`config.mk`:
```
export PLATFORM = asap7
export DESIGN_NAME = branch_unit
export DESIGN_NICKNAME = d
export VERILOG_FILES = /design/src/rtl/branch_unit.sv
export SDC_FILE = /design/constraint.sdc
export NUM_CORES = 1
export LEC_CHECK = 0
export BUFFER_PORTS_ARGS = -buffer_cell BUFx2_ASAP7_75t_R
export CORE_UTILIZATION = 35
export CORNER = BC
export CTS_BUF_LIST = BUFx8_ASAP7_75t_R
export DETAILED_ROUTE_END_ITERATION = 7
export GPL_TIMING_DRIVEN = 0
export PLACE_DENSITY = 0.85
export SETUP_SLACK_MARGIN = 20.0
export SYNTH_ARGS = -nofsm -noshare
export SYNTH_HDL_FRONTEND = slang
export SYNTH_SLANG_ARGS = --single-unit
```
`constraint.sdc`:
```
# times in ps, capacitances in fF
create_clock -name clk -period 150 [get_ports clk]
set_input_delay 30 -clock clk [delete_from_list [all_inputs] [get_ports clk]]
set_output_delay 30 -clock clk [all_outputs]
set_load 3 [all_outputs]
```
`src/rtl/branch_unit.sv`:
```
// Branch-resolution stage: decodes the branch code against the ALU flags and
// registers the next-PC target, taken strobe and link-register write enable.
module branch_unit #(
   parameter int PC_W   = 11,
   parameter int DATA_W = 32
) (
   input  logic              clk,
   input  logic              rst,
   input  logic [5:0]        bcode,
   input  logic              zflag,
   input  logic              carryflag,
   input  logic              signflag,
   input  logic              ovfflag,
   input  logic [DATA_W-1:0] L,
   input  logic [DATA_W-1:0] rega,
   output logic [PC_W-1:0]   PC,
   output logic              branch_control,
   output logic              write_reg
);

   logic            taken;
   logic            is_call;
   logic            cond;
   logic [PC_W-1:0] target;

   // Operand bits above the PC width are deliberately discarded.
   logic unused_high_bits;
   assign unused_high_bits = ^{L[DATA_W-1:PC_W], rega[DATA_W-1:PC_W]};

   always_comb begin
      taken   = 1'b0;
      is_call = 1'b0;
      cond    = 1'b0;
      target  = L[PC_W-1:0];
      if (bcode[5:4] == 2'b10) begin
         if (!bcode[3]) begin
            case (bcode[2:0])
               3'd0: begin
                  taken  = 1'b1;
                  target = rega[PC_W-1:0];
               end
               3'd1: taken = 1'b1;
               3'd2: begin
                  taken   = 1'b1;
                  is_call = 1'b1;
               end
               default: taken = 1'b0;
            endcase
         end else begin
            // bcode[2:1] picks the flag, bcode[0] inverts the sense of the test.
            case (bcode[2:1])
               2'd0:    cond = zflag;
               2'd1:    cond = carryflag;
               2'd2:    cond = signflag;
               default: cond = ovfflag;
            endcase
            taken = cond ^ bcode[0];
         end
      end
   end

   always_ff @(posedge clk) begin
      if (rst) begin
         PC             <= '0;
         branch_control <= 1'b0;
         write_reg      <= 1'b0;
      end else begin
         branch_control <= taken;
         write_reg      <= taken & is_call;
         if (taken)
            PC <= target;
      end
   end

endmodule

```
# Word-level counts from Yosys, hierarchy flattened
# Cells that the tools add are included.
op_classes:
  add_sub_neg: 0
  mul: 0
  div_mod_pow: 0
  n_lt_le_gt_ge: 0
  eq_ne: 5
  shifts: 0
  muxes: 12
  n_bitwise: 2
  reduce_logical: 3
ops:
  columns: ["operator", "count"]
  rows:
  - ["two-way mux 11 bit", 3]
  - ["two-way mux 1 bit", 8]
  - ["== test 2 bit (second input constant)", 2]
  - ["== test 3 x 1 -> 1 bit (second input constant)", 1]
  - ["== test 3 x 2 -> 1 bit (second input constant)", 1]
  - ["zero test 3 bit", 1]
  - ["one-hot mux 1 bit (3 select lines)", 1]
  - ["OR reduction 3 bit", 1]
  - ["== test 2 x 1 -> 1 bit (second input constant)", 1]
  - ["zero test 2 bit", 1]
  - ["bitwise AND 1 bit", 1]
  - ["bitwise XOR 1 bit", 1]
word_totals:
  regBits: 13
  latch_bits: 0
  mem_bits_rw: 0
  romBits: 0
  input_bits: 76
  output_inout_bits: 13
  wordCells: 25
  n_memories: 0

# Depth between registers and ports, before layout
# Gate-level depths: netlist of run 1.
logic_depth:
  word_depth: 8
  mapped_depth: 6
  ltp_nobuf: 5

# Worst setup path before layout of run 1
# OpenSTA, ideal clock, no wires.
synth_path:
  path_kind: "in2reg"
  from: "input port bcode[1]"
  to: "register PC[0]"
  setup_time_ps: 15.2
  t_arrival_ps: 143.3
  required_ps: 134.8
  slack_ps: -8.5
  cell_stages: 6
  n_path_buf: 1
  cell_sequence: "AND2x2 > AO21x2 > OA221x2 > NAND2x1 > BUFx3 > OA211x2"
synth_via:
  elab_chain_len: 7
  elab_cells_between_ends: 17
  classes_between: "eq/ne (4); mux (9); bitwise (1); reduce/logical (3)"
synth_lines:
  columns: ["element", "line", "rtl"]
  rows:
  - ["start: declaration", "9", "input logic [5:0] bcode,"]
  - ["== test 2 bit (tied with other cells)", "51", "case (bcode[2:1])"]
  - ["one-hot mux 1 bit (3 select lines)", "51", null]
  - ["two-way mux 1 bit", "36", "if (!bcode[3]) begin"]
  - ["two-way mux 1 bit", "35", "if (bcode[5:4] == 2'b10) begin"]
  - ["bitwise XOR 1 bit", "57", "taken = cond ^ bcode[0];"]
  - ["two-way mux 1 bit", "36", null]
  - ["two-way mux 1 bit", "35", null]
  - ["end signal: assignment", "71", "PC <= target;"]
  - ["end: declaration", "16", "output logic [PC_W-1:0] PC,"]
# Several ways; a longest one is shown, not always the timed one. The select of a mux whose other input is x is not followed.
# A chain may end at the register's enable or synchronous reset.

# Final worst setup path of run 1
layout_path:
  from: "input port bcode[1]"
  to: "register PC[9]"
# Same word-level chain as after synthesis.

==> results of run 1 <==
## final cells by class
| type | count | share of cell area, % |
|---|---|---|
| Multi-Input combinational cell | 63 | 35.29 |
| Buffer | 6 | 3.465 |
| Clock inverter | 1 | 0.2417 |
| Inverter | 20 | 5.238 |
| Sequential cell | 13 | 20.95 |
| Tap cell | 40 | 6.446 |
| Timing Repair Buffer | 53 | 25.46 |
| Clock buffer | 3 | 2.901 |
## timing repair
action                                  4_1_cts  5_1_grt
setup buffers                                 3        1
endpoints found under the setup margin       10       11
resized for setup                            23        4
endpoints found under the hold margin         0        0
cloned                                        3        0
pin swaps                                    24        7
hold buffers                                  0        0
## where the power goes
| group | switching, W | leakage (nW) | internal (W) |
|---|---|---|---|
| combinational | 0.0000465 | 9.63 | 0.0000650 |
| clock | 0.0000451 | 0.473 | 0.0000919 |
| sequential | 0.00000207 | 2.13 | 0.000143 |
| total | 0.0000937 | 12.2 | 0.000300 |
## cell usage in the layout, fill, tap and decap left out, types with 2 or more instances in the layout
cell                  count
AND2x2_ASAP7_75t_R       11
AND2x4_ASAP7_75t_R        2
AND3x1_ASAP7_75t_R        4
AO21x1_ASAP7_75t_R       23
BUFx12f_ASAP7_75t_R       2
BUFx2_ASAP7_75t_R        41
BUFx3_ASAP7_75t_R        10
BUFx6f_ASAP7_75t_R        5
BUFx8_ASAP7_75t_R         3
DFFHQNx1_ASAP7_75t_R     13
INVx1_ASAP7_75t_R        18
INVx2_ASAP7_75t_R         2
OA211x2_ASAP7_75t_R      12
OR4x1_ASAP7_75t_R         2
## metal layers
layer  global-route usage (%)  wire (um)  up-vias
M6                          0          0        0
M7                          0          0        -
M2                      12.18        103      553
M3                      15.39        158       70
M4                      2.242         30       20
M1                          -          -      460
M5                      4.220         21        0
## worst reg2reg max path, stage delays in order (launching register included)
cell,delay (ps)
DFFHQNx1_ASAP7_75t_R,35
INVx1_ASAP7_75t_R,9
AO21x1_ASAP7_75t_R,16
OA211x2_ASAP7_75t_R,25
## worst max path at each step
stage | from | endpoint | slack, ps
floorplan | bcode[1] | PC[0] | -7
global placement | bcode[1] | PC[6] | -33
detailed placement | bcode[1] | PC[3] | -39
CTS | bcode[1] | PC[8] | 13
global route | bcode[1] | PC[3] | 10
finish | bcode[1] | PC[9] | 12
## per-stage QoR
step	setup TNS, ps	util (%)	hold slack (ps)
global placement	-359.2	52.52	48.74
finish	0	59.10	12.22
global route	0	59.10	12.53
floorplan	-72.78	-	33.66
CTS	0	58.24	12.25
detailed placement	-406.4	52.52	48.29
## logic make-up after synthesis
family | count (synthesis)
flops | 13
simple gates | 25
compound gates | 38
buf+inv | 26
==> metrics.txt, run 1 <==
# TYPE chip_impl_metric gauge
chip_impl_info{name="outcome",value="finished, final reports clean"} 1
chip_impl_metric{name="combined_flip_flop_and_latch_cell_area",unit="sq um"} 3.791
chip_impl_metric{name="stages_on_worst_setup_path",unit=""} 7
chip_impl_metric{name="critical_path_peak_fanout",unit=""} 5
chip_impl_metric{name="final_worst_path_period_share",unit="%"} 91.87
chip_impl_metric{name="cp.arrival",unit="ps"} 167
chip_impl_metric{name="total_power",unit="W"} 0.0003933
chip_impl_metric{name="vias",unit=""} 1103
chip_impl_metric{name="die_x",unit="um"} 7.718
chip_impl_metric{name="maxSlewViolCount",unit=""} 0
chip_impl_metric{name="mappedNetlistArea",unit="sq um"} 11.45
chip_impl_metric{name="htree_levels",unit=""} 1
chip_impl_metric{name="maxSlewHeadroom",unit="%"} 83.44
chip_impl_info{name="hold_wc_path_type",value="input pin to flop"} 1
chip_impl_metric{name="final_global_route_overflow_total",unit=""} 0
chip_impl_metric{name="final-instance-count-excl-fill",unit=""} 199
chip_impl_metric{name="ioPinCount",unit=""} 89
chip_impl_metric{name="drt.antenna.violating_nets",unit=""} 0
chip_impl_metric{name="power_per_cell_area",unit="nW/um^2"} 21740
chip_impl_info{name="ctsRootBufferMaster",value="BUFx8_ASAP7_75t_R"} 1
chip_impl_metric{name="finish.instance_area",unit="sq um"} 18.09
chip_impl_metric{name="place.detailed.hpwl",unit="um"} 246.8
chip_impl_metric{name="irDropWorstVdd",unit="mV"} 13.48
chip_impl_metric{name="syn_area_per_cell",unit="sq um"} 0.1122
chip_impl_metric{name="initial_core_util",unit="%"} 37.38
chip_impl_metric{name="max_ffs_per_register",unit=""} 11
chip_impl_metric{name="globalRouteTotalUtil",unit="%"} 6.992
chip_impl_metric{name="drt_iter0_drc",unit=""} 20
chip_impl_metric{name="worstHoldPathCells",unit=""} 3
chip_impl_metric{name="placed_cell_area",unit="sq um"} 16.08
chip_impl_info{name="cpLargestDelayFamily",value="compound AO/OA/AOI/OAI gates"} 1
chip_impl_metric{name="fin_ws",unit="ps"} 12.19
chip_impl_metric{name="grt_first_pass_wirelength",unit="um"} 528
chip_impl_metric{name="first_global_vias",unit=""} 1198
chip_impl_metric{name="multi_input_area",unit="sq um"} 6.386
chip_impl_metric{name="cts.path.max_buffers",unit=""} 2
chip_impl_info{name="grt_setup_unrepaired",value="yes"} 1
chip_impl_metric{name="insertion_delay",unit="ps"} 32
chip_impl_info{name="synthTopCellsByArea",value="DFFHQNx1_ASAP7_75t_R (33%), AO21x1_ASAP7_75t_R (18%), OA211x2_ASAP7_75t_R (12%), AND2x2_ASAP7_75t_R (9.9%), INVx1_ASAP7_75t_R (6.9%)"} 1
chip_impl_metric{name="detailedPlace.worstSlack",unit="ps"} -38.58
chip_impl_info{name="synth_comb_area_leader",value="compound AO/OA/AOI/OAI gates"} 1
chip_impl_metric{name="route.detailed.drc",unit=""} 0
chip_impl_metric{name="tightest_slew",unit="ps"} 52.99
chip_impl_info{name="criticalPathCategory",value="input pin to flop"} 1
chip_impl_metric{name="post_synth_xor_area_fraction",unit="%"} 0
chip_impl_metric{name="synth_adder_area_share",unit="%"} 0
chip_impl_metric{name="syn_nets",unit=""} 178
chip_impl_metric{name="route.final.wire_length",unit="um"} 315
chip_impl_metric{name="async_flop_share",unit="%"} 0
chip_impl_metric{name="place.port_buffers",unit=""} 46
chip_impl_metric{name="path_clk_slew",unit="ps"} 9
chip_impl_info{name="cts_tree",value="built"} 1
chip_impl_info{name="regToRegEndpoint",value="PC[5]"} 1
chip_impl_metric{name="number_of_inserted_diodes",unit=""} 0
chip_impl_metric{name="maxClockFrequency",unit="MHz"} 7257
chip_impl_metric{name="synth-simple-area-share",unit="%"} 19.75
chip_impl_metric{name="worst_clock_skew",unit="ps"} 0
chip_impl_metric{name="placement_rows",unit=""} 20
chip_impl_metric{name="die_height",unit="um"} 7.718
chip_impl_metric{name="flow.area_growth_from_synthesis",unit="%"} 58.09
chip_impl_metric{name="yosysUniqueCellTypes",unit=""} 20
chip_impl_info{name="nature_of_the_critical_path_endpoint",value="flop"} 1
chip_impl_metric{name="clkSinkCount",unit=""} 13
chip_impl_metric{name="gpl.final_weighted_congestion",unit=""} 0.5074
chip_impl_metric{name="slowest_delay",unit="ps"} 35
chip_impl_metric{name="design.final.nets",unit=""} 236
chip_impl_metric{name="ff2ff_setup_slack",unit="ps"} 62
chip_impl_metric{name="grt_start_max_net_pins",unit=""} 11
chip_impl_metric{name="synth-seq-cells",unit=""} 13
chip_impl_metric{name="max-cap-violations",unit=""} 0
chip_impl_metric{name="tritoncts.num_buffers",unit=""} 3
chip_impl_metric{name="compound_gate_fraction_of_synth_area",unit="%"} 34.52
chip_impl_metric{name="vias_per_cell",unit=""} 5.543
chip_impl_info{name="worst_hold_path.endpoint",value="write_reg"} 1
chip_impl_metric{name="dp_cells",unit=""} 188
chip_impl_metric{name="num-fill-cells",unit=""} 179
chip_impl_info{name="startpoint_type",value="input pin"} 1
chip_impl_metric{name="wire_per_inst",unit="um"} 1.583
chip_impl_metric{name="synth_top_area_share",unit="%"} 33.12
chip_impl_metric{name="drive_above_1_share",unit="%"} 59.75
chip_impl_metric{name="cp_data_required_time",unit="ps"} 179
chip_impl_info{name="yosys.cell_count.top_type",value="AO21x1_ASAP7_75t_R"} 1
chip_impl_info{name="hold_path.startpoint",value="bcode[2]"} 1
chip_impl_metric{name="setup-violations-final",unit=""} 0
chip_impl_info{name="synth_top_area_cell",value="DFFHQNx1_ASAP7_75t_R"} 1
chip_impl_metric{name="worst-path-buf-inv",unit=""} 2
chip_impl_info{name="postSynth.topFlopCell",value="DFFHQNx1_ASAP7_75t_R"} 1
chip_impl_metric{name="detailedRoute.firstPassIterationCount",unit=""} 2
chip_impl_metric{name="static-leakage-power",unit="nW"} 12.23
chip_impl_metric{name="yosys_warnings",unit=""} 1
chip_impl_metric{name="yosysSeqAreaShare",unit="%"} 33.12
chip_impl_metric{name="dieArea",unit="sq um"} 59.57
chip_impl_metric{name="worst_r2r_path_depth",unit=""} 3
chip_impl_info{name="post_synth_most_frequent_cells",value="AO21x1_ASAP7_75t_R (23), INVx1_ASAP7_75t_R (18), AND2x2_ASAP7_75t_R (13), DFFHQNx1_ASAP7_75t_R (13), OA211x2_ASAP7_75t_R (12)"} 1
chip_impl_metric{name="core",unit="sq um"} 30.62
chip_impl_info{name="slowest_library_cell_on_the_worst_path",value="OA221x2_ASAP7_75t_R"} 1
chip_impl_metric{name="hold_viol",unit=""} 0
chip_impl_metric{name="netlist_instances",unit=""} 102
chip_impl_info{name="critical_path.cell_chain",value="BUFx12f, AND2x4, AO21x2, OA221x2, BUFx6f, AO21x1, OA211x2"} 1
chip_impl_metric{name="final_period_minus_worst_setup_slack",unit="ps"} 137.8
chip_impl_info{name="regToRegStartpoint",value="PC[5]"} 1
(Power assumes the default switching activity.)
==> run 2, diff against run 1 <==
==> constraint.sdc (replaced) <==
# times in ps, capacitances in fF
create_clock -name clk -period 150 [get_ports clk]
set_input_delay 45 -clock clk [delete_from_list [all_inputs] [get_ports clk]]
set_output_delay 45 -clock clk [all_outputs]
set_load 3 [all_outputs]
==> run 2 against run 1 <==
The flow now finishes with violations (negative setup slack). Via count up 4.1%. Register-to-register slack worse by 22 ps. Sequential power about the same. Fmax down 10%. Critical path depth unchanged. Non-clock buffer count up 9. Highest routed layer unchanged.
==> metrics.txt, run 2 (synthesis gave the netlist of run 1 again) <==
# TYPE chip_impl_metric gauge
chip_impl_metric{name="setup-violations-final",unit=""} 11
chip_impl_metric{name="placement_rows",unit=""} 20
chip_impl_info{name="regToRegStartpoint",value="PC[8]"} 1
chip_impl_info{name="slowest_library_cell_on_the_worst_path",value="OA221x2_ASAP7_75t_R"} 1
chip_impl_metric{name="final_worst_path_period_share",unit="%"} 102.2
chip_impl_metric{name="insertion_delay",unit="ps"} 32
chip_impl_metric{name="maxSlewHeadroom",unit="%"} 83.66
chip_impl_metric{name="detailedRoute.firstPassIterationCount",unit=""} 2
chip_impl_info{name="cpLargestDelayFamily",value="compound AO/OA/AOI/OAI gates"} 1
chip_impl_metric{name="dr_wl_m4",unit="um"} 30
chip_impl_metric{name="cts.path.max_buffers",unit=""} 2
chip_impl_metric{name="slowest_delay",unit="ps"} 35
chip_impl_metric{name="route.final.wire_length",unit="um"} 329
chip_impl_metric{name="tightest_slew",unit="ps"} 52.30
chip_impl_metric{name="design.final.nets",unit=""} 245
chip_impl_metric{name="die_height",unit="um"} 7.718
chip_impl_metric{name="cp.arrival",unit="ps"} 182
chip_impl_info{name="violations_in_the_final_reports",value="negative setup slack"} 1
chip_impl_info{name="final_common_cell",value="BUFx3_ASAP7_75t_R"} 1
chip_impl_metric{name="die_x",unit="um"} 7.718
chip_impl_info{name="crit_start",value="bcode[1]"} 1
chip_impl_metric{name="drt-m2-wl",unit="um"} 108
chip_impl_metric{name="final_global_route_overflow_total",unit=""} 0
chip_impl_info{name="ctsRootBufferMaster",value="BUFx8_ASAP7_75t_R"} 1
chip_impl_metric{name="worst_clock_skew",unit="ps"} 0
chip_impl_info{name="outcome",value="complete, but fails checks"} 1
chip_impl_metric{name="first_global_vias",unit=""} 1235
chip_impl_metric{name="flow.area_growth_from_synthesis",unit="%"} 66.88
chip_impl_metric{name="max-cap-violations",unit=""} 0
chip_impl_metric{name="detailroute.wirelength.m3",unit="um"} 168
chip_impl_info{name="hold_path.startpoint",value="bcode[2]"} 1
chip_impl_metric{name="place.port_buffers",unit=""} 46
chip_impl_metric{name="grt_start_max_net_pins",unit=""} 11
chip_impl_metric{name="ioPinCount",unit=""} 89
chip_impl_info{name="mostFrequentLayoutCells",value="BUFx3_ASAP7_75t_R (31), BUFx2_ASAP7_75t_R (28), AO21x1_ASAP7_75t_R (23)"} 1
chip_impl_metric{name="maxSlewViolCount",unit=""} 0
chip_impl_metric{name="finish.instance_area",unit="sq um"} 19.10
chip_impl_metric{name="drt_iter0_drc",unit=""} 15
chip_impl_info{name="critical_path.cell_chain",value="BUFx12f, AND2x4, AO21x2, OA221x2, BUFx6f, AO21x1, OA211x2"} 1
chip_impl_metric{name="cp_data_required_time",unit="ps"} 179
chip_impl_metric{name="tritoncts.num_buffers",unit=""} 3
chip_impl_metric{name="initial_core_util",unit="%"} 37.38
chip_impl_metric{name="hold_viol",unit=""} 0
chip_impl_info{name="startpoint_type",value="input pin"} 1
chip_impl_metric{name="worst-path-buf-inv",unit=""} 2
chip_impl_metric{name="irDropWorstVdd",unit="mV"} 13.73
chip_impl_metric{name="number_of_inserted_diodes",unit=""} 0
chip_impl_metric{name="route.detailed.drc",unit=""} 0
chip_impl_info{name="hold_wc_path_type",value="input pin to flop"} 1
chip_impl_metric{name="critical_path_peak_fanout",unit=""} 5
chip_impl_metric{name="wire_per_inst",unit="um"} 1.582
chip_impl_info{name="criticalPathCategory",value="input pin to flop"} 1
chip_impl_metric{name="static-leakage-power",unit="nW"} 13.42
chip_impl_metric{name="vias",unit=""} 1148
chip_impl_metric{name="core",unit="sq um"} 30.62
chip_impl_metric{name="dieArea",unit="sq um"} 59.57
chip_impl_metric{name="maxClockFrequency",unit="MHz"} 6521
chip_impl_metric{name="globalRouteTotalUtil",unit="%"} 7.175
chip_impl_metric{name="max_ffs_per_register",unit=""} 11
chip_impl_metric{name="final_period_minus_worst_setup_slack",unit="ps"} 153.3
chip_impl_metric{name="htree_levels",unit=""} 1
chip_impl_metric{name="gpl.final_weighted_congestion",unit=""} 0.5074
chip_impl_metric{name="power_per_cell_area",unit="nW/um^2"} 21220
chip_impl_metric{name="vias_per_cell",unit=""} 5.519
chip_impl_metric{name="timing.setup.tns",unit="ps"} -30.16
chip_impl_info{name="cts_tree",value="built"} 1
chip_impl_metric{name="fin_ws",unit="ps"} -3.344
chip_impl_metric{name="place.detailed.hpwl",unit="um"} 246.8
chip_impl_metric{name="clkSinkCount",unit=""} 13
chip_impl_info{name="nature_of_the_critical_path_endpoint",value="flop"} 1
chip_impl_info{name="grt_setup_unrepaired",value="yes"} 1
chip_impl_metric{name="path_clk_slew",unit="ps"} 9
chip_impl_metric{name="grt_first_pass_wirelength",unit="um"} 545
chip_impl_metric{name="drt.antenna.violating_nets",unit=""} 0
chip_impl_metric{name="drive_above_1_share",unit="%"} 61.90
chip_impl_metric{name="placed_cell_area",unit="sq um"} 16.08
## run 2: cell types whose count changed in the layout (fill, tap and decap cells not counted)
cell / previous run / this run
BUFx2_ASAP7_75t_R: 41 / 28
BUFx3_ASAP7_75t_R: 10 / 31
BUFx4f_ASAP7_75t_R: 1 / 2
## run 2: worst paths after layout
check | to | slack (ps) | cells past startpoint
max reg2reg | PC[8] | 40 | 5
max | PC[9] | -3 | 7
min | write_reg | 27 | 3
min reg2reg | PC[1] | 67 | 3
## run 2: metal layers
layer,vias up,share of wire [%],track usage [%]
M1,478,-,-
M2,572,33,13.01
M3,78,51,15.71
M4,20,9.1,1.962
M5,0,6.4,4.220
M6,0,0,0
M7,-,0,0
## run 2: final cells by class
class	instances	area [sq um]
Tap cell	40	1.166
Sequential cell	13	3.791
Clock buffer	3	0.5249
Multi-Input combinational cell	63	6.386
Buffer	6	0.6269
Inverter	20	0.9477
Timing Repair Buffer	62	5.613
Fill cell	174	11.52
Clock inverter	1	0.04374
## run 2: power breakdown
group | switching [W] | internal (W)
Combinational | 0.0000488 | 0.0000748
Clock | 0.0000449 | 0.0000919
Sequential | 0.00000211 | 0.000143
## run 2: stage by stage
| stage | power, W | hold WS (ps) | utilization, % | cells | setup WS [ps] |
|---|---|---|---|---|---|
| detailed placement | 0.0002435 | 63.29 | 52.52 | 188 | -53.58 |
| global route | 0.0004162 | 27.63 | 62.38 | 208 | -5.181 |
| finish | 0.0004053 | 27.19 | 62.38 | 208 | -3.344 |
| floorplan | 0.0002068 | 48.66 | - | 102 | -22.28 |
| CTS | 0.0004010 | 27.25 | 60.90 | 205 | -2.440 |
| global placement | 0.0002414 | 63.74 | 52.52 | 188 | -48.28 |
## run 2: repair_timing
item	4_1_cts	5_1_grt
hold buffers	0	0
setup endpoints to repair	25	25
setup buffers	10	3
pin swaps	26	7
hold endpoints to repair	0	0
gates resized for setup	36	5
gates cloned	3	0
## run 2: worst min-delay path: stages
cell	delay [ps]
BUFx12f_ASAP7_75t_R	10
OR4x1_ASAP7_75t_R	10
INVx1_ASAP7_75t_R	5
==> run 3, diff against run 2 <==
- MAX_ROUTING_LAYER: unset -> M5
==> run 3 against run 2 <==
The run still ends with negative setup slack unresolved. Critical endpoint unchanged. Sequential share of layout area stayed put. First-iteration DRC count is 27% higher. Non-clock buffer count stayed put. Die area stayed put.
==> metrics.txt, run 3 (synthesis gave the netlist of run 1 again) <==
# TYPE chip_impl_metric gauge
chip_impl_metric{name="place.detailed.hpwl",unit="um"} 246.8
chip_impl_metric{name="final_period_minus_worst_setup_slack",unit="ps"} 153.3
chip_impl_metric{name="critical_path_peak_fanout",unit=""} 5
chip_impl_metric{name="final-instance-count-excl-fill",unit=""} 208
chip_impl_info{name="startpoint_type",value="input pin"} 1
chip_impl_metric{name="drt.antenna.violating_nets",unit=""} 0
chip_impl_metric{name="tightest_slew",unit="ps"} 52.30
chip_impl_metric{name="holdWs",unit="ps"} 27.20
chip_impl_metric{name="initial_core_util",unit="%"} 37.38
chip_impl_metric{name="max-cap-violations",unit=""} 0
chip_impl_metric{name="power_per_cell_area",unit="nW/um^2"} 21230
chip_impl_metric{name="globalRouteTotalUtil",unit="%"} 9.337
chip_impl_metric{name="route.final.wire_length",unit="um"} 329
chip_impl_info{name="criticalPathCategory",value="input pin to flop"} 1
chip_impl_metric{name="detailedRoute.firstPassIterationCount",unit=""} 2
chip_impl_info{name="outcome",value="complete, but fails checks"} 1
chip_impl_info{name="final_common_cell",value="BUFx3_ASAP7_75t_R"} 1
chip_impl_metric{name="final_global_route_overflow_total",unit=""} 0
chip_impl_metric{name="cp_data_required_time",unit="ps"} 179
chip_impl_metric{name="num-fill-cells",unit=""} 174
chip_impl_metric{name="core",unit="sq um"} 30.62
chip_impl_metric{name="tritoncts.num_buffers",unit=""} 3
chip_impl_metric{name="final_worst_path_period_share",unit="%"} 102.2
chip_impl_metric{name="worstHoldPathCells",unit=""} 3
chip_impl_metric{name="cts.path.max_buffers",unit=""} 2
chip_impl_info{name="grt_setup_unrepaired",value="yes"} 1
chip_impl_metric{name="worst_r2r_path_depth",unit=""} 5
chip_impl_metric{name="design.final.nets",unit=""} 245
chip_impl_metric{name="irDropWorstVdd",unit="mV"} 13.73
chip_impl_info{name="mostFrequentLayoutCells",value="BUFx3_ASAP7_75t_R (31), BUFx2_ASAP7_75t_R (28), AO21x1_ASAP7_75t_R (23)"} 1
chip_impl_metric{name="grt_first_pass_wirelength",unit="um"} 544
chip_impl_metric{name="vias",unit=""} 1157
chip_impl_info{name="regToRegEndpoint",value="PC[8]"} 1
chip_impl_metric{name="total_power",unit="W"} 0.0004056
chip_impl_metric{name="static-leakage-power",unit="nW"} 13.42
chip_impl_metric{name="clkSinkCount",unit=""} 13
chip_impl_metric{name="cp.arrival",unit="ps"} 182
chip_impl_info{name="cts_tree",value="built"} 1
chip_impl_metric{name="drive_above_1_share",unit="%"} 61.90
chip_impl_metric{name="max_ffs_per_register",unit=""} 11
chip_impl_info{name="hold_path.startpoint",value="bcode[2]"} 1
chip_impl_metric{name="place.port_buffers",unit=""} 46
chip_impl_metric{name="dieArea",unit="sq um"} 59.57
chip_impl_info{name="ctsRootBufferMaster",value="BUFx8_ASAP7_75t_R"} 1
chip_impl_metric{name="maxSlewViolCount",unit=""} 0
chip_impl_metric{name="first_global_vias",unit=""} 1230
chip_impl_metric{name="ioPinCount",unit=""} 89
chip_impl_metric{name="path_clk_slew",unit="ps"} 9
chip_impl_metric{name="route.detailed.drc",unit=""} 0
chip_impl_info{name="worst_hold_path.endpoint",value="write_reg"} 1
chip_impl_info{name="hold_wc_path_type",value="input pin to flop"} 1
chip_impl_metric{name="worst_clock_skew",unit="ps"} 0
chip_impl_info{name="nature_of_the_critical_path_endpoint",value="flop"} 1
chip_impl_metric{name="die_x",unit="um"} 7.718
chip_impl_metric{name="multi_input_area",unit="sq um"} 6.386
chip_impl_metric{name="placement_rows",unit=""} 20
chip_impl_metric{name="insertion_delay",unit="ps"} 32
chip_impl_metric{name="cts.hold.buffers_added",unit=""} 0
chip_impl_metric{name="hold_viol",unit=""} 0
chip_impl_metric{name="drt_iter0_drc",unit=""} 19
chip_impl_metric{name="number_of_inserted_diodes",unit=""} 0
chip_impl_metric{name="wire_per_inst",unit="um"} 1.582
chip_impl_metric{name="htree_levels",unit=""} 1
chip_impl_metric{name="fin_ws",unit="ps"} -3.294
chip_impl_info{name="violations_in_the_final_reports",value="negative setup slack"} 1
chip_impl_metric{name="maxClockFrequency",unit="MHz"} 6523
chip_impl_metric{name="flow.area_growth_from_synthesis",unit="%"} 66.88
chip_impl_info{name="regToRegStartpoint",value="PC[8]"} 1
chip_impl_metric{name="vias_per_cell",unit=""} 5.563
chip_impl_metric{name="die_height",unit="um"} 7.718
chip_impl_metric{name="maxSlewHeadroom",unit="%"} 83.66
chip_impl_metric{name="combined_flip_flop_and_latch_cell_area",unit="sq um"} 3.791
chip_impl_metric{name="setup-violations-final",unit=""} 11
chip_impl_metric{name="ff2ff_setup_slack",unit="ps"} 40
chip_impl_metric{name="grt_start_max_net_pins",unit=""} 11
chip_impl_metric{name="dp_cells",unit=""} 188
chip_impl_metric{name="gpl.final_weighted_congestion",unit=""} 0.5648
-- run 3: worst max-delay path by stage --
stage / cells after the start / to / startpoint / slack (ps)
floorplan: 6 / PC[0] / bcode[1] / -22
finish: 7 / PC[9] / bcode[1] / -3
CTS: 7 / PC[3] / bcode[1] / -2
global route: 7 / PC[3] / bcode[1] / -5
global placement: 7 / PC[6] / bcode[1] / -48
detailed placement: 7 / PC[3] / bcode[1] / -54
-- run 3: layer usage --
layer  vias to the layer above  wire [um]  GRT usage, %
M1                         478          -             -
M2                         578        110         13.07
M3                          79        170         15.97
M4                          22         28         1.822
M5                           0         19         3.863
M6                           0          0             -
M7                           -          0             -
-- run 3: power by group --
part	switching [W]	internal, W
sequential	0.00000211	0.000143
clock	0.0000452	0.0000919
combinational	0.0000488	0.0000748
-- run 3: worst max-delay path: stages --
cell                 delay [ps]
BUFx12f_ASAP7_75t_R          11
AND2x4_ASAP7_75t_R           12
AO21x2_ASAP7_75t_R           20
OA221x2_ASAP7_75t_R          35
BUFx6f_ASAP7_75t_R           18
AO21x1_ASAP7_75t_R           15
OA211x2_ASAP7_75t_R          25
-- run 3: timing repair --
| action | in CTS | in global routing |
|---|---|---|
| setup buffers | 10 | 3 |
| endpoints found under the setup margin | 25 | 25 |
| pin swaps | 26 | 7 |
| gates cloned | 3 | 0 |
| gates resized for setup | 37 | 4 |
-- run 3: area by class of cell --
| type | count | area share [%] |
|---|---|---|
| sequential | 13 | 19.85 |
| inverter | 20 | 4.962 |
| tap | 40 | 6.107 |
| multi-input combinational | 63 | 33.44 |
| timing repair buffer | 62 | 29.39 |
| clock inverter | 1 | 0.2290 |
| buffer | 6 | 3.282 |
| clock buffer | 3 | 2.748 |
-- run 3: metrics by stage --
step	instance area [sq um]	utilization, %	TNS, ps	setup WS (ps)
3_3_place_gp	16.08	52.52	-539.5	-48.31
5_1_grt	19.10	62.38	-41.59	-5.119
4_1_cts	18.66	60.95	-17.09	-2.478
2_1_floorplan	11.56	-	-231.4	-22.28
3_5_place_dp	16.08	52.52	-587.0	-53.63
6_report	19.10	62.38	-29.48	-3.294
